The PDK used here is ASAP7 with modified .lib files: the timing, capacitance and power values were changed, while the .lef, .gds and wire RC files are unchanged. All results below are for the modified .lib, and differ from what the original PDK gives.

### src/rtl/data_mem_arbiter.sv
// Shares one data memory port between the pipeline MEM stage and a debug/loader requester.
// The pipeline has priority; debug takes idle slots, is forced in after STARVE_LIMIT blocked cycles, and can hold the port.
module data_mem_arbiter #(
  parameter int ADDR_WIDTH   = 11,
  parameter int DATA_WIDTH   = 32,
  parameter int STARVE_LIMIT = 15,
  parameter int CNT_WIDTH    = 4
) (
  input  logic                  clock,
  input  logic                  reset_n,
  input  logic                  pipe_read,
  input  logic                  pipe_write,
  input  logic [ADDR_WIDTH-1:0] pipe_addr,
  input  logic [DATA_WIDTH-1:0] pipe_wdata,
  output logic                  pipe_stall,
  input  logic                  dbg_req,
  input  logic                  dbg_we,
  input  logic [ADDR_WIDTH-1:0] dbg_addr,
  input  logic [DATA_WIDTH-1:0] dbg_wdata,
  input  logic                  dbg_hold,
  output logic                  dbg_ack,
  output logic [DATA_WIDTH-1:0] dbg_rdata,
  output logic                  dbg_owner,
  output logic                  mem_read,
  output logic                  mem_write,
  output logic [ADDR_WIDTH-1:0] mem_address,
  output logic [DATA_WIDTH-1:0] mem_wdata,
  input  logic [DATA_WIDTH-1:0] mem_rdata
);

  typedef enum logic [1:0] {IDLE, DBG, ACK, HOLD} state_t;

  localparam logic [CNT_WIDTH-1:0] LIMIT = CNT_WIDTH'(STARVE_LIMIT);

  state_t               state_q, state_d;
  logic [CNT_WIDTH-1:0] starve_cnt_q, starve_cnt_d;
  logic                 pipe_access;

  assign pipe_access = pipe_read | pipe_write;
  assign dbg_owner   = (state_q != IDLE);

  always_ff @(posedge clock or negedge reset_n) begin
    if (!reset_n) begin
      state_q      <= IDLE;
      starve_cnt_q <= '0;
    end else begin
      state_q      <= state_d;
      starve_cnt_q <= starve_cnt_d;
    end
  end

  always_comb begin
    state_d      = state_q;
    starve_cnt_d = starve_cnt_q;
    // Write wins at the memory if the pipeline ever raises both strobes.
    mem_read     = pipe_read & ~pipe_write;
    mem_write    = pipe_write;
    mem_address  = pipe_addr;
    mem_wdata    = pipe_wdata;
    pipe_stall   = 1'b0;
    dbg_ack      = 1'b0;
    dbg_rdata    = '0;

    case (state_q)
      IDLE: begin
        if (dbg_req) begin
          if (!pipe_access || starve_cnt_q == LIMIT) begin
            state_d      = DBG;
            starve_cnt_d = '0;
          end else if (starve_cnt_q != LIMIT) begin
            starve_cnt_d = starve_cnt_q + 1'b1;
          end
        end else begin
          starve_cnt_d = '0;
        end
      end
      DBG: begin
        mem_read    = ~dbg_we;
        mem_write   = dbg_we;
        mem_address = dbg_addr;
        mem_wdata   = dbg_wdata;
        pipe_stall  = pipe_access;
        state_d     = ACK;
      end
      ACK: begin
        dbg_ack   = 1'b1;
        dbg_rdata = mem_rdata;
        state_d   = dbg_hold ? HOLD : IDLE;
      end
      HOLD: begin
        mem_read   = 1'b0;
        mem_write  = 1'b0;
        pipe_stall = pipe_access;
        if (dbg_req) begin
          state_d = DBG;
        end else if (!dbg_hold) begin
          state_d = IDLE;
        end
      end
      default: state_d = IDLE;
    endcase
  end

  // Simultaneous pipeline read and write is an illegal MEM-stage request.
  a_no_pipe_rw: assert property (@(posedge clock) disable iff (!reset_n)
                                 !(pipe_read && pipe_write));

endmodule
### config.mk
export PLATFORM = asap7
export DESIGN_NAME = data_mem_arbiter
export DESIGN_NICKNAME = d
export VERILOG_FILES = /design/src/rtl/data_mem_arbiter.sv
export SDC_FILE = /design/constraint.sdc
export NUM_CORES = 1
export LEC_CHECK = 0
export BUFFER_PORTS_ARGS = -buffer_cell BUFx2_ASAP7_75t_R
export CAP_MARGIN = 0
export CORE_ASPECT_RATIO = 1.2
export CORE_MARGIN = 1
export CORE_UTILIZATION = 36
export CORNER = TC
export DETAILED_ROUTE_END_ITERATION = 12
export PLACE_DENSITY = 0.88
export SLEW_MARGIN = 20
export SYNTH_ARGS = -nofsm -noshare
export SYNTH_HDL_FRONTEND = slang
export SYNTH_SLANG_ARGS = --single-unit
export TC_NLDM_LIB_FILES = /design/modified/asap7sc7p5t_AO_RVT_TT_nldm_211120.lib /design/modified/asap7sc7p5t_INVBUF_RVT_TT_nldm_220122.lib /design/modified/asap7sc7p5t_OA_RVT_TT_nldm_211120.lib /design/modified/asap7sc7p5t_SIMPLE_RVT_TT_nldm_211120.lib /design/modified/asap7sc7p5t_SEQ_RVT_TT_nldm_220123.lib
### constraint.sdc
# times in ps, capacitances in fF
create_clock -name clock -period 763 [get_ports clock]
set_input_delay 76.3 -clock clock [delete_from_list [all_inputs] [get_ports clock]]
set_output_delay 76.3 -clock clock [all_outputs]
set_load 2 [all_outputs]
### asap7_excerpts/config.mk
# Excerpt of asap7/config.mk
# A value set with ?= is a default, which the design's own settings replace.
export DONT_USE_CELLS          = *x1p*_ASAP7* *xp*_ASAP7*
export DONT_USE_CELLS          += SDF* ICG*
export IO_PLACER_H             ?= M4
export IO_PLACER_V             ?= M5
export MIN_ROUTING_LAYER       ?= M2
export MIN_CLK_ROUTING_LAYER   ?= M4
export MAX_ROUTING_LAYER       ?= M7
### asap7_excerpts/tech.lef
# Excerpt of asap7/lef/asap7_tech_1x_201209.lef
LAYER M2
  TYPE ROUTING ;
  DIRECTION HORIZONTAL ;
  WIDTH 0.018 ;
  PITCH 0.045 0.036 ;
END M2
LAYER M3
  TYPE ROUTING ;
  DIRECTION VERTICAL ;
  PITCH 0.036 ;
  WIDTH 0.018 ;
END M3
LAYER M4
  TYPE ROUTING ;
  DIRECTION HORIZONTAL ;
  PITCH 0.048 ;
  WIDTH 0.024 ;
END M4
LAYER M5
  TYPE ROUTING ;
  DIRECTION VERTICAL ;
  PITCH 0.048 ;
  WIDTH 0.024 ;
END M5
LAYER M6
  TYPE ROUTING ;
  DIRECTION HORIZONTAL ;
  PITCH 0.064 ;
  WIDTH 0.032 ;
END M6
LAYER M7
  TYPE ROUTING ;
  DIRECTION VERTICAL ;
  PITCH 0.064 ;
  WIDTH 0.032 ;
  TYPE ROUTING ;
  DIRECTION VERTICAL ;
END M7
# Excerpt of asap7/lef/asap7sc7p5t_28_R_1x_220121a.lef
SITE asap7sc7p5t
  CLASS CORE ;
  SIZE 0.054 BY 0.270 ;
END asap7sc7p5t
### asap7_excerpts/setRC.tcl
# Excerpt of asap7/setRC.tcl
# Resistance in kohm and capacitance in fF, per um of wire. Final timing uses extracted values instead.
set_layer_rc -layer M2 -resistance 4.62311E-02 -capacitance 1.84542E-01
set_layer_rc -layer M3 -resistance 3.63251E-02 -capacitance 1.53955E-01
set_layer_rc -layer M4 -resistance 2.03083E-02 -capacitance 1.89434E-01
set_layer_rc -layer M5 -resistance 1.93005E-02 -capacitance 1.71593E-01
set_layer_rc -layer M6 -resistance 1.18619E-02 -capacitance 1.76146E-01
set_layer_rc -layer M7 -resistance 1.25311E-02 -capacitance 1.47030E-01
set_wire_rc -signal -resistance 3.23151E-02 -capacitance 1.73323E-01
set_wire_rc -clock -resistance 5.13971E-02 -capacitance 1.44549E-01
### asap7_excerpts/modified/cells.lib
/* Modified .lib (not the original ASAP7 values) */
/* Excerpt of the modified library that the flow read. Cells: for some kinds of gate, the type with
   the most instances after synthesis (run 1). Some cells of the worst setup path after synthesis
   (run 1) are included. Delay tables are given for some arcs of that path, cut to the rows and
   columns near its slews and loads. Of an arc's conditions, only those that set its delay on the
   path are kept. The other tables are samples, cut to their first index points. All files have the
   units and conditions of the first. Other cells, attributes and tables are omitted. */
/* /design/modified/asap7sc7p5t_AO_RVT_TT_nldm_211120.lib (modified) */
library (asap7sc7p5t_AO_RVT_TT_nldm_211120) {
  delay_model : table_lookup;
  capacitive_load_unit (1,ff);
  leakage_power_unit : "1pW";
  time_unit : "1ps";
  voltage_unit : "1V";
  input_threshold_pct_fall : 50;
  input_threshold_pct_rise : 50;
  nom_voltage : 0.7;
  output_threshold_pct_fall : 50;
  output_threshold_pct_rise : 50;
  slew_lower_threshold_pct_fall : 10;
  slew_lower_threshold_pct_rise : 10;
  slew_upper_threshold_pct_fall : 90;
  slew_upper_threshold_pct_rise : 90;
  lu_table_template (delay_template_7x7_x1) {
    variable_1 : input_net_transition;
    variable_2 : total_output_net_capacitance;
  }
  power_lut_template (power_template_7x7_x1) {
    variable_1 : input_transition_time;
    variable_2 : total_output_net_capacitance;
  }
  cell (AO21x2_ASAP7_75t_R) {
    area : 0.10206;
    leakage_power () {
      value : 186.877;
    }
    pin (Y) {
      direction : output;
      function : "(A1 * A2) + (B)";
      timing () {
        related_pin : "B";
        timing_sense : positive_unate;
        timing_type : combinational;
        when : "(!A1 * A2)";
        cell_rise (delay_template_7x7_x1) {
          index_1 ("20, 40");
          index_2 ("1.44, 2.88");
          values ( \
            "22.555, 26.1172", \
            "28.0916, 31.6233" \
          );
        }
      }
      internal_power () {
        related_pin : "B";
        when : "(!A1 * !A2)";
        rise_power (power_template_7x7_x1) {
          index_1 ("5, 10");
          index_2 ("1.44, 2.88");
          values ( \
            "0.174067, 0.182732", \
            "0.170355, 0.178614" \
          );
        }
      }
    }
    pin (A1) {
      direction : input;
      capacitance : 0.450635;
    }
    pin (A2) {
      direction : input;
      capacitance : 0.463158;
    }
    pin (B) {
      direction : input;
      capacitance : 0.463681;
    }
  }
}
/* /design/modified/asap7sc7p5t_INVBUF_RVT_TT_nldm_220122.lib (modified) */
library (asap7sc7p5t_INVBUF_RVT_TT_nldm_211120) {
  lu_table_template (delay_template_7x7_x1) {
    variable_1 : input_net_transition;
    variable_2 : total_output_net_capacitance;
  }
  cell (BUFx12f_ASAP7_75t_R) {
    area : 0.26244;
    pin (Y) {
      direction : output;
      function : "A";
      timing () {
        related_pin : "A";
        timing_sense : positive_unate;
        timing_type : combinational;
        cell_rise (delay_template_7x7_x1) {
          index_1 ("10, 20");
          index_2 ("5.76, 11.52");
          values ( \
            "28.1553, 32.448", \
            "33.522, 37.7942" \
          );
        }
      }
    }
    pin (A) {
      direction : input;
      capacitance : 1.99145;
    }
  }
  cell (BUFx2_ASAP7_75t_R) {
    area : 0.0729;
    leakage_power () {
      value : 148.704;
    }
    pin (Y) {
      direction : output;
      function : "A";
    }
    pin (A) {
      direction : input;
      capacitance : 0.454137;
    }
  }
  cell (BUFx6f_ASAP7_75t_R) {
    area : 0.1458;
    pin (Y) {
      direction : output;
      function : "A";
      timing () {
        related_pin : "A";
        timing_sense : positive_unate;
        timing_type : combinational;
        cell_rise (delay_template_7x7_x1) {
          index_1 ("10, 20");
          index_2 ("2.88, 5.76");
          values ( \
            "27.257, 31.2684", \
            "32.7443, 36.7395" \
          );
        }
        cell_fall (delay_template_7x7_x1) {
          index_1 ("20, 40, 80, 160");
          index_2 ("2.88, 5.76, 11.52, 23.04");
          values ( \
            "35.2923, 38.975, 45.2295, 56.3607", \
            "45.2743, 49.1398, 55.6117, 66.8341", \
            "59.0603, 63.2681, 70.01, 81.5231", \
            "77.7194, 82.4293, 89.8009, 101.835" \
          );
        }
      }
    }
    pin (A) {
      direction : input;
      capacitance : 1.02244;
    }
  }
  cell (INVx1_ASAP7_75t_R) {
    area : 0.04374;
    leakage_power () {
      value : 47.0661;
    }
    pin (Y) {
      direction : output;
      function : "!A";
    }
    pin (A) {
      direction : input;
      capacitance : 0.712917;
    }
  }
  cell (INVx3_ASAP7_75t_R) {
    area : 0.0729;
    pin (Y) {
      direction : output;
      function : "!A";
      timing () {
        related_pin : "A";
        timing_sense : negative_unate;
        timing_type : combinational;
        cell_rise (delay_template_7x7_x1) {
          index_1 ("20, 40");
          index_2 ("1.44, 2.88");
          values ( \
            "12.2805, 15.8926", \
            "16.3436, 21.5239" \
          );
        }
      }
    }
    pin (A) {
      direction : input;
      capacitance : 2.03189;
    }
  }
}
/* /design/modified/asap7sc7p5t_OA_RVT_TT_nldm_211120.lib (modified) */
library (asap7sc7p5t_OA_RVT_TT_nldm_211120) {
  lu_table_template (delay_template_7x7_x1) {
    variable_1 : input_net_transition;
    variable_2 : total_output_net_capacitance;
  }
  cell (OA21x2_ASAP7_75t_R) {
    area : 0.10206;
    leakage_power () {
      value : 165.374;
    }
    pin (Y) {
      direction : output;
      function : "(A1 * B) + (A2 * B)";
      timing () {
        related_pin : "A1";
        timing_sense : positive_unate;
        timing_type : combinational;
        cell_rise (delay_template_7x7_x1) {
          index_1 ("5, 10");
          index_2 ("1.44, 2.88, 5.76");
          values ( \
            "33.4455, 39.2932, 49.4428", \
            "35.857, 41.7008, 51.8378" \
          );
        }
      }
    }
    pin (A1) {
      direction : input;
      capacitance : 0.515856;
    }
    pin (A2) {
      direction : input;
      capacitance : 0.543949;
    }
    pin (B) {
      direction : input;
      capacitance : 0.532568;
    }
  }
}
/* /design/modified/asap7sc7p5t_SIMPLE_RVT_TT_nldm_211120.lib (modified) */
library (asap7sc7p5t_SIMPLE_RVT_TT_nldm_211120) {
  lu_table_template (delay_template_7x7_x1) {
    variable_1 : input_net_transition;
    variable_2 : total_output_net_capacitance;
  }
  power_lut_template (power_template_7x7_x1) {
    variable_1 : input_transition_time;
    variable_2 : total_output_net_capacitance;
  }
  cell (AND3x1_ASAP7_75t_R) {
    area : 0.08748;
    leakage_power () {
      value : 95.722;
    }
    pin (Y) {
      direction : output;
      function : "(A * B * C)";
      timing () {
        related_pin : "A";
        timing_sense : positive_unate;
        timing_type : combinational;
        cell_rise (delay_template_7x7_x1) {
          index_1 ("5, 10, 20, 40");
          index_2 ("0.72, 1.44, 2.88");
          values ( \
            "38.9877, 45.7204, 57.2345", \
            "41.2942, 48.1111, 59.4929", \
            "46.3959, 53.0168, 64.5108", \
            "55.0696, 61.8894, 73.529" \
          );
        }
      }
      internal_power () {
        related_pin : "C";
        rise_power (power_template_7x7_x1) {
          index_1 ("5, 10");
          index_2 ("0.72, 1.44, 2.88");
          values ( \
            "0.135571, 0.141485, 0.147841", \
            "0.131113, 0.136756, 0.14315" \
          );
        }
      }
    }
    pin (A) {
      direction : input;
      capacitance : 0.471804;
    }
    pin (B) {
      direction : input;
      capacitance : 0.442412;
    }
    pin (C) {
      direction : input;
      capacitance : 0.441832;
    }
  }
  cell (NAND2x2_ASAP7_75t_R) {
    area : 0.1458;
    leakage_power () {
      value : 228.089;
    }
    pin (Y) {
      direction : output;
      function : "(!A) + (!B)";
      timing () {
        related_pin : "A";
        timing_sense : negative_unate;
        timing_type : combinational;
        cell_rise (delay_template_7x7_x1) {
          index_1 ("5, 10");
          index_2 ("1.44, 2.88");
          values ( \
            "12.6788, 16.4132", \
            "14.7618, 18.4453" \
          );
        }
      }
    }
    pin (A) {
      direction : input;
      capacitance : 1.86439;
    }
    pin (B) {
      direction : input;
      capacitance : 1.97833;
    }
  }
  cell (NOR2x1_ASAP7_75t_R) {
    area : 0.08748;
    leakage_power () {
      value : 135.404;
    }
    pin (Y) {
      direction : output;
      function : "(!A * !B)";
      timing () {
        related_pin : "A";
        timing_sense : negative_unate;
        timing_type : combinational;
        cell_rise (delay_template_7x7_x1) {
          index_1 ("5, 10, 20");
          index_2 ("0.72, 1.44, 2.88");
          values ( \
            "10.5406, 13.727, 20.0043", \
            "12.2483, 15.4599, 21.7698", \
            "14.9596, 18.5332, 24.877" \
          );
        }
      }
    }
    pin (A) {
      direction : input;
      capacitance : 1.00136;
    }
    pin (B) {
      direction : input;
      capacitance : 1.01718;
    }
  }
  cell (OR5x1_ASAP7_75t_R) {
    area : 0.11664;
    leakage_power () {
      value : 93.723;
    }
    pin (Y) {
      direction : output;
      function : "(A) + (B) + (C) + (D) + (E)";
      timing () {
        related_pin : "A";
        timing_sense : positive_unate;
        timing_type : combinational;
        cell_rise (delay_template_7x7_x1) {
          index_1 ("5, 10");
          index_2 ("0.72, 1.44, 2.88");
          values ( \
            "21.5037, 25.7114, 33.4391", \
            "23.7548, 27.9292, 35.6342" \
          );
        }
      }
    }
    pin (A) {
      direction : input;
      capacitance : 0.495995;
    }
    pin (B) {
      direction : input;
      capacitance : 0.45088;
    }
    pin (C) {
      direction : input;
      capacitance : 0.449286;
    }
    pin (D) {
      direction : input;
      capacitance : 0.449891;
    }
    pin (E) {
      direction : input;
      capacitance : 0.485706;
    }
  }
  cell (TIEHIx1_ASAP7_75t_R) {
    area : 0.04374;
    leakage_power () {
      value : 0.832991;
    }
    pin (H) {
      direction : output;
      function : "1";
    }
  }
  cell (XNOR2x2_ASAP7_75t_R) {
    area : 0.16038;
    leakage_power () {
      value : 231.806;
    }
    pin (Y) {
      direction : output;
      function : "(A * B) + (!A * !B)";
      timing () {
        related_pin : "A";
        timing_sense : positive_unate;
        timing_type : combinational;
        when : "B";
        cell_rise (delay_template_7x7_x1) {
          index_1 ("5, 10, 20");
          index_2 ("1.44, 2.88");
          values ( \
            "27.0364, 31.5991", \
            "28.4619, 33.024", \
            "31.2375, 35.7845" \
          );
        }
      }
    }
    pin (A) {
      direction : input;
      capacitance : 0.768397;
    }
    pin (B) {
      direction : input;
      capacitance : 0.742875;
    }
  }
}
/* /design/modified/asap7sc7p5t_SEQ_RVT_TT_nldm_220123.lib (modified) */
library (asap7sc7p5t_SEQ_RVT_TT_nldm_220123) {
  lu_table_template (delay_template_7x7) {
    variable_1 : input_net_transition;
    variable_2 : total_output_net_capacitance;
  }
  power_lut_template (passive_power_template_7x1) {
    variable_1 : input_transition_time;
  }
  cell (DFFASRHQNx1_ASAP7_75t_R) {
    area : 0.37908;
    leakage_power () {
      value : 294.326;
    }
    pin (QN) {
      direction : output;
      function : "IQN";
      timing () {
        related_pin : "CLK";
        timing_sense : non_unate;
        timing_type : rising_edge;
        cell_fall (delay_template_7x7) {
          index_1 ("5, 10, 20");
          index_2 ("0.72, 1.44, 2.88");
          values ( \
            "93.6462, 104.058, 120.317", \
            "96.7098, 107.146, 123.412", \
            "102.72, 113.158, 129.428" \
          );
        }
      }
    }
    pin (CLK) {
      direction : input;
      capacitance : 0.425867;
      internal_power () {
        when : "(!D * !RESETN * !SETN * !QN)";
        rise_power (passive_power_template_7x1) {
          index_1 ("5, 10, 20");
          values ( \
            "0.301726, 0.298442, 0.292928" \
          );
        }
      }
    }
    pin (D) {
      direction : input;
      capacitance : 0.516745;
    }
    pin (RESETN) {
      direction : input;
      capacitance : 0.680607;
    }
    pin (SETN) {
      direction : input;
      capacitance : 0.993094;
    }
    ff (IQN,IQNN) {
      clear : "!SETN";
      clocked_on : "CLK";
      next_state : "!D";
      preset : "!RESETN";
    }
  }
}
# results with the modified .lib
# ---- After elaboration in Yosys (flattened, before gate mapping)
# Index checks and enable logic that the tools add are counted.
dict set report totals {
  register_bits 6
  input_bits 125
  out_inout_bits 80
  wordCells 39
}
dict set report classes {
  n_addsub 1
  eq_ne 9
  n_mux 16
  bitwise 4
  n_reduce_logical 7
}
# operator n
set ops {}
lappend ops {{32-bit 2-to-1 mux} 2}
lappend ops {{4-bit 2-to-1 mux} 3}
lappend ops {{11-bit 2-to-1 mux} 1}
lappend ops {{2-bit 2-to-1 mux} 5}
lappend ops {{2-bit case mux with 4 select lines} 1}
lappend ops {{4-bit by 1-bit adder with 4-bit output, second input constant} 1}
lappend ops {{2-bit equality test, second input constant} 2}
lappend ops {{4-bit equality test, second input constant} 1}
lappend ops {{2-bit != test, second input constant} 2}
lappend ops {{4-bit != test, second input constant} 1}
lappend ops {{1-bit case mux with 2 select lines} 2}
lappend ops {{3-bit by 1-bit != test with 1-bit output, second input constant} 1}
lappend ops {{3-bit != test, second input constant} 1}
lappend ops {{3-bit AND reduction} 1}
lappend ops {{2-bit by 1-bit equality test with 1-bit output, second input constant} 1}
lappend ops {{2-bit logical NOT} 1}
lappend ops {{1-bit 2-to-1 mux} 2}
lappend ops {{1-bit NOT} 2}
lappend ops {{2-bit AND reduction} 1}
lappend ops {{2-bit nonzero test} 1}
lappend ops {{2-bit OR reduction} 1}
lappend ops {{1-bit bitwise AND} 1}
lappend ops {{1-bit logical NOT} 1}
lappend ops {{1-bit logical OR} 1}
lappend ops {{1-bit bitwise OR} 1}

# ---- Logic depth before layout (Yosys ltp)
# Gate-level depths: netlist (run 1).
dict set report depth {
  depth_word 6
  depth_mapped 6
  mapped_depth_nobuf 4
}

# ---- Worst setup path before layout (run 1)
# OpenSTA, ideal clock, no wires.
dict set report synth_path {
  path_type {reg-to-output}
  start {reg state_q[0]}
  end {out mem_address[0]}
  arrival_time_ps 311.1
  t_required_ps 686.7
  path_slack_ps 375.6
  stages_incl_launch_ff 7
  n_path_buf 3
  cell_sequence {DFFASRHQNx1 > BUFx6f > INVx3 > BUFx12f > BUFx6f > AND3x1 > AO21x2}
}
dict set report synth_between {
  elab_chain_len 2
}
# item line
set synth_rtl {}
lappend synth_rtl {{start, declared} 35} ;# state_t state_q, state_d;
lappend synth_rtl {{start signal, assigned} 47} ;# state_q <= state_d;
lappend synth_rtl {{2-bit by 1-bit equality test with 1-bit output} 64} ;# case (state_q)
lappend synth_rtl {{11-bit 2-to-1 mux} 64}
lappend synth_rtl {{end, declared} 26} ;# output logic [ADDR_WIDTH-1:0] mem_address,
# No other way between the ends.

# ---- Final worst setup path (run 1)
dict set report layout_path {
  start {reg state_q[1]}
  end {out dbg_rdata[30]}
}
dict set report layout_between {
  elab_chain_len 2
}
# item line
set layout_rtl {}
lappend layout_rtl {{2-bit equality test} 64}
lappend layout_rtl {{32-bit 2-to-1 mux} 64}
lappend layout_rtl {{end, declared} 22} ;# output logic [DATA_WIDTH-1:0] dbg_rdata,
# No other way between the ends.

# ---- Use of the excerpt's cells after synthesis (run 1)
# cell n area_um2
set synth_cells_by_type {}
lappend synth_cells_by_type {AND3x1 77 6.736}
lappend synth_cells_by_type {AO21x2 40 4.082}
lappend synth_cells_by_type {BUFx2 12 0.875}
lappend synth_cells_by_type {BUFx6f 8 1.166}
lappend synth_cells_by_type {INVx1 7 0.306}
lappend synth_cells_by_type {DFFASRHQNx1 6 2.274}
lappend synth_cells_by_type {OA21x2 2 0.204}
lappend synth_cells_by_type {BUFx12f 1 0.262}
lappend synth_cells_by_type {XNOR2x2 1 0.160}
lappend synth_cells_by_type {NAND2x2 1 0.146}
lappend synth_cells_by_type {OR5x1 1 0.117}
lappend synth_cells_by_type {NOR2x1 1 0.087}
lappend synth_cells_by_type {INVx3 1 0.073}
lappend synth_cells_by_type {TIEHIx1 1 0.044}
lappend synth_cells_by_type {{other types (13)} 24 2.522}
lappend synth_cells_by_type {{all cells} 183 19.056}

# ---- Worst setup path after synthesis (run 1), arc by arc
# OpenSTA, ideal clock, no wires.
dict set report synth_path_start {
  path_type {reg-to-output}
  launch_clock_arrival_ps 0.0
}
# cell arc edges input_transition_ps fanout load_fF cell_delay_ps out_arrival_ps
set synth_arcs {}
lappend synth_arcs {DFFASRHQNx1 CLK->QN rise->fall 0.0 2 1.82 105.3 105.3}
lappend synth_arcs {BUFx6f A->Y fall->fall 54.6 10 6.20 54.8 160.1}
lappend synth_arcs {INVx3 A->Y fall->rise 22.3 2 2.45 15.4 175.5}
lappend synth_arcs {BUFx12f A->Y rise->rise 16.9 10 8.08 33.6 209.1}
lappend synth_arcs {BUFx6f A->Y rise->rise 18.8 10 4.71 34.7 243.7}
lappend synth_arcs {AND3x1 A->Y rise->rise 18.9 1 0.46 43.4 287.2}
lappend synth_arcs {AO21x2 B->Y rise->rise 20.2 1 2.00 24.0 311.1}
dict set report synth_capture {
  arrival_time_ps 311.1
  t_required_ps 686.7
  path_slack_ps 375.6
}

# results with the modified .lib
==> results.json, run 1 <==
{
  "die_y_um": 9.97,
  "vdd_drop_max_v": 0.00210,
  "clk_latency_ps": 61,
  "yosysUniqueCellTypes": 27,
  "hold_class": "primary input to asynchronous set/reset pin",
  "drt-total-wl_um": 795,
  "yosys_register_bits": 6,
  "drcViolationCount": 0,
  "cpPeakStageDelay_ps": 183,
  "cts_setup_buffers": 0,
  "finClkSkew_ps": 3.27,
  "rows": 29,
  "post_cts_resized": 0,
  "port_buffers": 204,
  "rsz0062_at_grt": "false",
  "nets": 504,
  "first_iter_violations": 23,
  "synth_area_um2": 19.1,
  "critPathTopFamily": "buffers and inverters",
  "initial_core_util": 0.369,
  "ios": 205,
  "via_count": 2665,
  "crit_buf_inv": 4,
  "die-area_um2": 86.1,
  "tns_ps": 0,
  "outcome": "finished clean",
  "worstPathArrival_ps": 496,
  "setup.worst_path.start_class": "register",
  "hold_buffers": 1,
  "hold_violations": 0,
  "utilization": 0.661,
  "die_x_um": 8.64,
  "cap_violations": 0,
  "routed-wl-m4_um": 117,
  "antenna_left": 0,
  "area_delta_synth_final_pct": 79.0,
  "path_cells": "INVx1 -> BUFx6f -> BUFx6f -> AND3x1 -> BUFx2",
  "cp_max_fo": 17,
  "cellLeakagePower_nw": 30.7,
  "worstMarginPinSlew_ps": 187,
  "ys_seq_area_frac": 0.119,
  "detail_route.wl_per_cell_um": 1.83,
  "fmax_ghz": 1.75,
  "root_buffer": "BUFx2",
  "grt_max_degree": 48,
  "power.density_mw_per_mm2": 7300,
  "min_period_ps": 573,
  "syn_area_per_cell_um2": 0.104,
  "critPathCaptureType": "output pin",
  "grt_pass1_vias": 2540,
  "drive_gt1_frac": 0.706,
  "worstPathRequired_ps": 687,
  "grt_pass1_wl_um": 1180,
  "synth_warnings": 1,
  "htreeDepth": 1,
  "relSlewSlack": 0.414,
  "grt_use_total": 0.104,
  "wl_m2_um": 248,
  "top_layer": "M5",
  "globalplace.congestion": 0.571,
  "drv_slew": 0,
  "critPathSlowestCell": "DFFASRHQNx1",
  "antenna_cells": 0,
  "clkSlewWorstSetupHoldPaths_ps": 22,
  "synth_cells": 183,
  "path_class": "register to output pin",
  "clock_path_buffers": 2,
  "drt_first_pass_iters": 3,
  "cts_tree": "built",
  "hpwlAfterDp_um": 666,
  "crit_top_cell": "BUFx6f",
  "setup_viol": 0,
  "gr-total-overflow": 0,
  "cts_inserted_buffers": 3,
  "wl_m3_um": 312,
  "vias_per_cell": 6.13,
  "min_period_over_period": 0.750,
  "cts_sinks": 6,
  "design.core.area_um2": 51.6
}
[cells in the final DEF (no fill, tap or decap), drive strengths merged]
cell type and instances:
AND2 5, OAI21 1, AO32 3, INV 9, XNOR2 1, NOR2 1, OA21 2, NAND2 2
OR4 1, DFFASRHQN 6, TIEHI 6, AO21 46, AO31 1, BUF 212, AO22 1, OR2 1
AND3 78, OR5 1
[cells by family (layout without fill, tap and decap cells)]
group                     after synthesis  in the layout  share of synthesized area
buffers and inverters                  32            221                      0.153
AOI/OAI and AO/OA                      54             54                      0.296
other                                   1              6                    0.00230
DFF                                     6              6                      0.119
and+or+nand+nor                        89             89                      0.421
xor gates and xnor gates                1              1                    0.00842
[final cells by class]
class / instances / area, um2
Inverter: 9 / 0.437
Fill cell: 306 / 17.5
Clock buffer: 3 / 0.219
Tie cell: 6 / 0.262
Multi-Input combinational cell: 144 / 13.8
Timing Repair Buffer: 209 / 15.4
Tap cell: 58 / 1.69
Sequential cell: 6 / 2.27
[cells in the mapped netlist (all sizes together)]
library cell,number,area (um2)
AND3,78,6.84
AO21,46,4.61
BUF,23,2.48
INV,9,0.437
DFFASRHQN,6,2.27
AND2,5,0.554
AO32,3,0.350
NAND2,2,0.233
OA21,2,0.204
AO22,1,0.131
AO31,1,0.233
NOR2,1,0.0875
OAI21,1,0.117
OR2,1,0.0875
OR4,1,0.102
OR5,1,0.117
TIEHI,1,0.0437
XNOR2,1,0.160
[where the power goes]
part	internal [W]	switching [W]	leakage [nW]
Combinational	0.000128	0.0000899	29.5
Sequential	0.0000156	0.00000685	0.984
Clock	0.00000556	0.00000313	0.223
[through the flow]
stage	worst slack, ps	instance area (um2)	total power, W	hold WS (ps)	std cells
3_3_place_gp	224	33.5	0.000235	66.6	429
3_5_place_dp	214	33.5	0.000237	66.7	429
2_1_floorplan	376	19.3	0.000185	38.4	188
6_report	190	34.1	0.000249	17.3	435
5_1_grt	172	34.1	0.000258	17.9	435
4_1_cts	139	33.8	0.000245	19.6	433
[state kept, by name, summed over array words and instances, names as in the netlist]
signal / cells
state_q: 2
starve_cnt_q: 4
[routing by layer]
layer / vias up / global-route usage
M1: 1043 / -
M2: 1214 / 0.203
M3: 279 / 0.179
M4: 129 / 0.0523
M5: 0 / 0.0831
M6: 0 / 0
M7: - / 0
[path summary, 6_finish.rpt]
path / from / endpoint / slack [ps] / depth (start not counted)
max: state_q[1] / dbg_rdata[30] / 190 / 5
min reg2reg: starve_cnt_q[3] / starve_cnt_q[3] / 142 / 3
max in group asynchronous: reset_n / state_q[0] / 719 / 2
min: reset_n / starve_cnt_q[0] / 17 / 2
min in group clock: dbg_req / state_q[0] / 45 / 2
max reg2reg: state_q[0] / starve_cnt_q[3] / 311 / 5
[worst reg2reg max path, stage by stage, from the launching register on]
cell and delay (ps):
DFFASRHQNx1 126, BUFx3 93, AND2x4 89, INVx2 28
OR5x1 37, AND3x2 49
Note: power is estimated with default switching activity, not from simulation.
==> inputs of run 2 (changes only) <==
- CORE_UTILIZATION: 36 -> 30
- PLACE_DENSITY: 0.88 -> 0.78
- clock period: 763 -> 501 ps (I/O delays scaled with it)
# results with the modified .lib
==> results.json, run 2 (synthesis results as in run 1) <==
{
  "min_period_ps": 490,
  "whs_ps": 19.2,
  "regMostFlops": "starve_cnt_q",
  "cts_setup_buffers": 0,
  "fmax_ghz": 2.04,
  "die_y_um": 10.7,
  "grt_use_total": 0.0919,
  "grt_pass1_wl_um": 1200,
  "rows": 32,
  "final_cell_mix": "BUFx2 (209), AND3x1 (77), AO21x2 (40), INVx1 (7)",
  "largest_reg_flops": 4,
  "clk_latency_ps": 61,
  "p_total_w": 0.000382,
  "detail_route.wl_per_cell_um": 1.87,
  "r2r_cells": 5,
  "drive_gt1_frac": 0.704,
  "power.density_mw_per_mm2": 11100,
  "via_count": 2698,
  "die-area_um2": 99.5,
  "setup_ws_ps": 10.9,
  "hpwlAfterDp_um": 681,
  "antenna_left": 0,
  "drv_slew": 0,
  "outcome": "finished clean",
  "gr-total-overflow": 0,
  "finClkSkew_ps": 3.55,
  "grt_max_degree": 49,
  "path_class": "register to output pin",
  "worstPathArrival_ps": 440,
  "drt-total-wl_um": 828,
  "top_regs": "starve_cnt_q x4, state_q x2",
  "htreeDepth": 1,
  "clkSlewWorstSetupHoldPaths_ps": 21,
  "design.core.area_um2": 62.5,
  "globalplace.congestion": 0.638,
  "nets": 506,
  "first_iter_violations": 67,
  "cts_sinks": 6,
  "area_delta_synth_final_pct": 81.1,
  "drcViolationCount": 0,
  "ios": 205,
  "final_common_cell": "BUFx2",
  "setup.worst_path.start_class": "register",
  "worstMarginPinSlew_ps": 144,
  "root_buffer": "BUFx2",
  "setup_viol": 0,
  "initial_core_util": 0.305,
  "die_x_um": 9.28,
  "cap_violations": 0,
  "critPathCaptureType": "output pin",
  "hold_violations": 0,
  "cp_max_fo": 37,
  "cellLeakagePower_nw": 30.9,
  "worstPathRequired_ps": 451,
  "port_buffers": 204,
  "antenna_cells": 0,
  "vias_per_cell": 6.09,
  "clock_path_buffers": 2,
  "grt_pass1_vias": 2605,
  "cts_tree": "built",
  "preCtsSetupSlack_ps": 47.0,
  "startpoint": "state_q[0]",
  "rsz0062_at_grt": "true",
  "utilization": 0.552,
  "relSlewSlack": 0.549,
  "drt_first_pass_iters": 4,
  "cts_inserted_buffers": 3,
  "vdd_drop_max_v": 0.00268,
  "r2r-start": "state_q[0]",
  "hold_class": "primary input to asynchronous set/reset pin",
  "min_period_over_period": 0.978,
  "r2r_slack_ps": 52,
  "r2r-end": "starve_cnt_q[3]"
}
[run 2: worst max-delay path by stage]
stage,endpoint,slack (ps),depth (start not counted)
global route,dbg_owner,-4,4
finish,dbg_owner,11,4
detailed placement,starve_cnt_q[3],47,5
floorplan,mem_address[0],140,6
CTS,dbg_owner,14,4
global placement,starve_cnt_q[3],55,5
[run 2: power by group]
part	switching, W	internal (W)
Sequential	0.00000647	0.0000237
Clock	0.00000453	0.00000844
Combinational	0.000145	0.000194
Total	0.000156	0.000226
[run 2: metrics by stage]
stage          setup TNS (ps)  std cells  area, um2
4_1_cts                     0        442       34.4
5_1_grt                 -3.95        443       34.5
2_1_floorplan               0        188       19.3
6_report                    0        443       34.5
3_3_place_gp                0        436       33.9
3_5_place_dp                0        436       33.9
[run 2: layout make-up]
cell class | count | area [um2]
sequential | 6 | 2.27
clock buffer | 3 | 0.219
tap | 64 | 1.87
timing repair buffer | 209 | 15.4
multi-input combinational | 146 | 14.1
inverter | 9 | 0.437
tie | 6 | 0.262
fill | 380 | 28.0
[run 2: critical path, stage by stage (launching register included)]
cell and delay [ps]:
DFFASRHQNx1 126, BUFx3 94, AND2x4 83, INVx2 25, BUFx2 46
[run 2: what timing repair did]
item                                    CTS  global route
hold buffers                              2             0
endpoints found under the setup margin   43             4
gates resized for setup                   1             0
hold endpoints to repair                  6             0
gates cloned                              1             1
[run 2: per-layer routing]
| metal | routed length, um | global-route usage | up-vias | part of all wire |
|---|---|---|---|---|
| M7 | 0 | 0 | - | 0 |
| M6 | 0 | 0 | 0 | 0 |
| M5 | 132 | 0.0781 | 0 | 0.16 |
| M4 | 86 | 0.0302 | 147 | 0.10 |
| M3 | 347 | 0.168 | 260 | 0.42 |
| M2 | 261 | 0.181 | 1242 | 0.32 |
| M1 | - | - | 1049 | - |
==> inputs of run 3 (changes only) <==
- ABC_AREA: default -> 1
- CORE_UTILIZATION: 30 -> 35
- PLACE_DENSITY: 0.78 -> 0.84
- clock period: 501 -> 460 ps (I/O delays scaled with it)
# results with the modified .lib
==> results.json, run 3 <==
{
  "outcome": "finished, violations left",
  "violations": "setup timing",
  "drv_slew": 0,
  "cts_tree": "built",
  "routed-wl-m4_um": 130,
  "hold_class": "primary input to register",
  "ys_async_sr_fraction": 1.00,
  "whs_ps": 13.4,
  "wl_m2_um": 241,
  "hold_path_depth": 3,
  "htreeDepth": 1,
  "cp_max_fo": 5,
  "fmax_ghz": 2.13,
  "synth_commonest_cells": "AND2x2 (47), AO21x1 (46), AND2x4 (28), AOI21x1 (9), INVx1 (9)",
  "initial_core_util": 0.360,
  "die_x_um": 8.90,
  "ios": 205,
  "relSlewSlack": 0.726,
  "synth_area_leader_cell": "AND2x2",
  "holdPathEnd": "state_q[1]",
  "via_count": 2464,
  "min_period_ps": 469,
  "yosys_register_bits": 6,
  "critPathSlowestCell": "DFFASRHQNx1",
  "synth_warnings": 1,
  "finClkSkew_ps": 2.97,
  "nets": 527,
  "worstPathRequired_ps": 414,
  "cts_inserted_buffers": 3,
  "fin_area_um2": 38.4,
  "synth_area_um2": 20.0,
  "drcViolationCount": 0,
  "drt-total-wl_um": 764,
  "power.density_mw_per_mm2": 14000,
  "rsz0062_at_grt": "true",
  "ys_top_cells_by_area": "AND2x2 (21%), AND2x4 (20%), AO21x1 (20%)",
  "clock_path_buffers": 2,
  "die_y_um": 10.3,
  "syn_area_per_cell_um2": 0.110,
  "gr-total-overflow": 0,
  "top_regs": "starve_cnt_q x4, state_q x2",
  "path_cells": "BUFx3 -> INVx3 -> NOR2x2 -> BUFx6f -> BUFx6f -> AND2x2 -> AO21x1 -> BUFx3",
  "regMostFlops": "starve_cnt_q",
  "worstMarginPinSlew_ps": 87.7,
  "final_cell_mix": "BUFx2 (200), AO21x1 (46), AND2x2 (41), AND2x4 (34), BUFx3 (16)",
  "ys_seq_area_frac": 0.114,
  "drt_first_pass_iters": 3,
  "cts_sinks": 6,
  "final_common_cell": "BUFx2",
  "cap_violations": 0,
  "antenna_left": 0,
  "place_area_um2": 35.8,
  "clk_latency_ps": 61,
  "wl_m3_um": 313,
  "grt_max_degree": 44,
  "vias_per_cell": 5.36,
  "yosysMostFrequentCell": "AND2x2",
  "path_class": "register to output pin",
  "largest_reg_flops": 4,
  "grt_pass1_vias": 2427,
  "yosysUniqueCellTypes": 25,
  "synthFlopType": "DFFASRHQNx1",
  "cpPeakStageDelay_ps": 109,
  "setup_viol": 32,
  "worstPathArrival_ps": 423,
  "hold_violations": 0,
  "detail_route.wl_per_cell_um": 1.66,
  "clkSlewWorstSetupHoldPaths_ps": 19,
  "critPathCaptureType": "output pin",
  "setup_ws_ps": -8.51,
  "globalplace.congestion": 0.562,
  "grt_use_total": 0.0945,
  "die-area_um2": 91.5,
  "tns_ps": -125,
  "design.core.area_um2": 55.5,
  "synth_cells": 182,
  "r2r-start": "state_q[1]",
  "r2r-end": "starve_cnt_q[2]",
  "setup.worst_path.start_class": "register",
  "hpwlAfterDp_um": 661,
  "grt_pass1_wl_um": 1140,
  "rows": 30,
  "r2r_slack_ps": 86,
  "min-delay-start": "dbg_hold",
  "port_buffers": 204,
  "min_period_over_period": 1.02,
  "first_iter_violations": 26,
  "root_buffer": "BUFx2",
  "r2r_cells": 7,
  "synth_top_area_frac": 0.206,
  "vdd_drop_max_v": 0.00257,
  "area_delta_synth_final_pct": 92.1,
  "cellLeakagePower_nw": 40.3,
  "antenna_cells": 0,
  "drive_gt1_frac": 0.775
}
## run 3: worst max path at each step
stage,start,to,slack (ps),depth (start not counted)
4_1_cts,state_q[1],mem_wdata[20],-7,8
3_3_place_gp,state_q[1],dbg_rdata[31],41,4
5_1_grt,state_q[1],mem_wdata[1],-26,7
2_1_floorplan,state_q[1],mem_wdata[15],79,5
3_5_place_dp,state_q[1],dbg_rdata[2],37,4
6_report,state_q[1],mem_wdata[18],-9,8
## run 3: kinds of logic (layout without fill, tap and decap cells)
family / after synthesis / in the layout / synth area share
buf+inv: 25 / 235 / 0.103
compound gates: 58 / 58 / 0.274
other cells: 1 / 6 / 0.00219
simple gates: 90 / 93 / 0.491
flops: 6 / 6 / 0.114
xor+xnor: 2 / 2 / 0.0160
## run 3: metrics by stage
step           total power, W  instances  worst slack [ps]  utilization
2_1_floorplan        0.000341        187              78.7            -
3_3_place_gp         0.000459        442              41.0        0.644
3_5_place_dp         0.000462        442              36.5        0.644
4_1_cts              0.000513        456             -7.29        0.672
5_1_grt              0.000556        460             -26.0        0.692
6_report             0.000536        460             -8.51        0.692
## run 3: area by class of cell
| class | count | area (um2) |
|---|---|---|
| fill | 327 | 17.1 |
| timing repair buffer | 220 | 16.9 |
| multi-input combinational | 153 | 16.4 |
| sequential | 6 | 2.27 |
| tap | 60 | 1.75 |
| inverter | 12 | 0.627 |
| tie | 6 | 0.262 |
| clock buffer | 3 | 0.219 |
## run 3: where the power goes
group	switching (W)	total (W)	internal, W
logic	0.000187	0.000491	0.000304
clock network	0.00000461	0.0000138	0.00000918
registers	0.00000579	0.0000315	0.0000257
## run 3: metal layers
layer | up-vias | track usage | share of wire
M7 | - | 0 | 0
M6 | 0 | 0 | 0
M5 | 0 | 0.0565 | 0.10
M4 | 102 | 0.0579 | 0.17
M3 | 244 | 0.170 | 0.41
M2 | 1101 | 0.183 | 0.32
M1 | 1017 | - | -
## run 3: timing repair
| item | in CTS | in global routing |
|---|---|---|
| cloned | 1 | 2 |
| hold endpoints to repair | 6 | 0 |
| pin swaps | 2 | 1 |
| resized for setup | 19 | 14 |
| hold buffers | 2 | 0 |
| endpoints found under the setup margin | 75 | 75 |
| setup buffers | 8 | 2 |
## run 3: critical path, delay by kind of cell (launching register included)
kind	cells	cell delay [ps]
buf+inv	5	175
flops	1	109
simple gates	2	52
compound gates	1	24
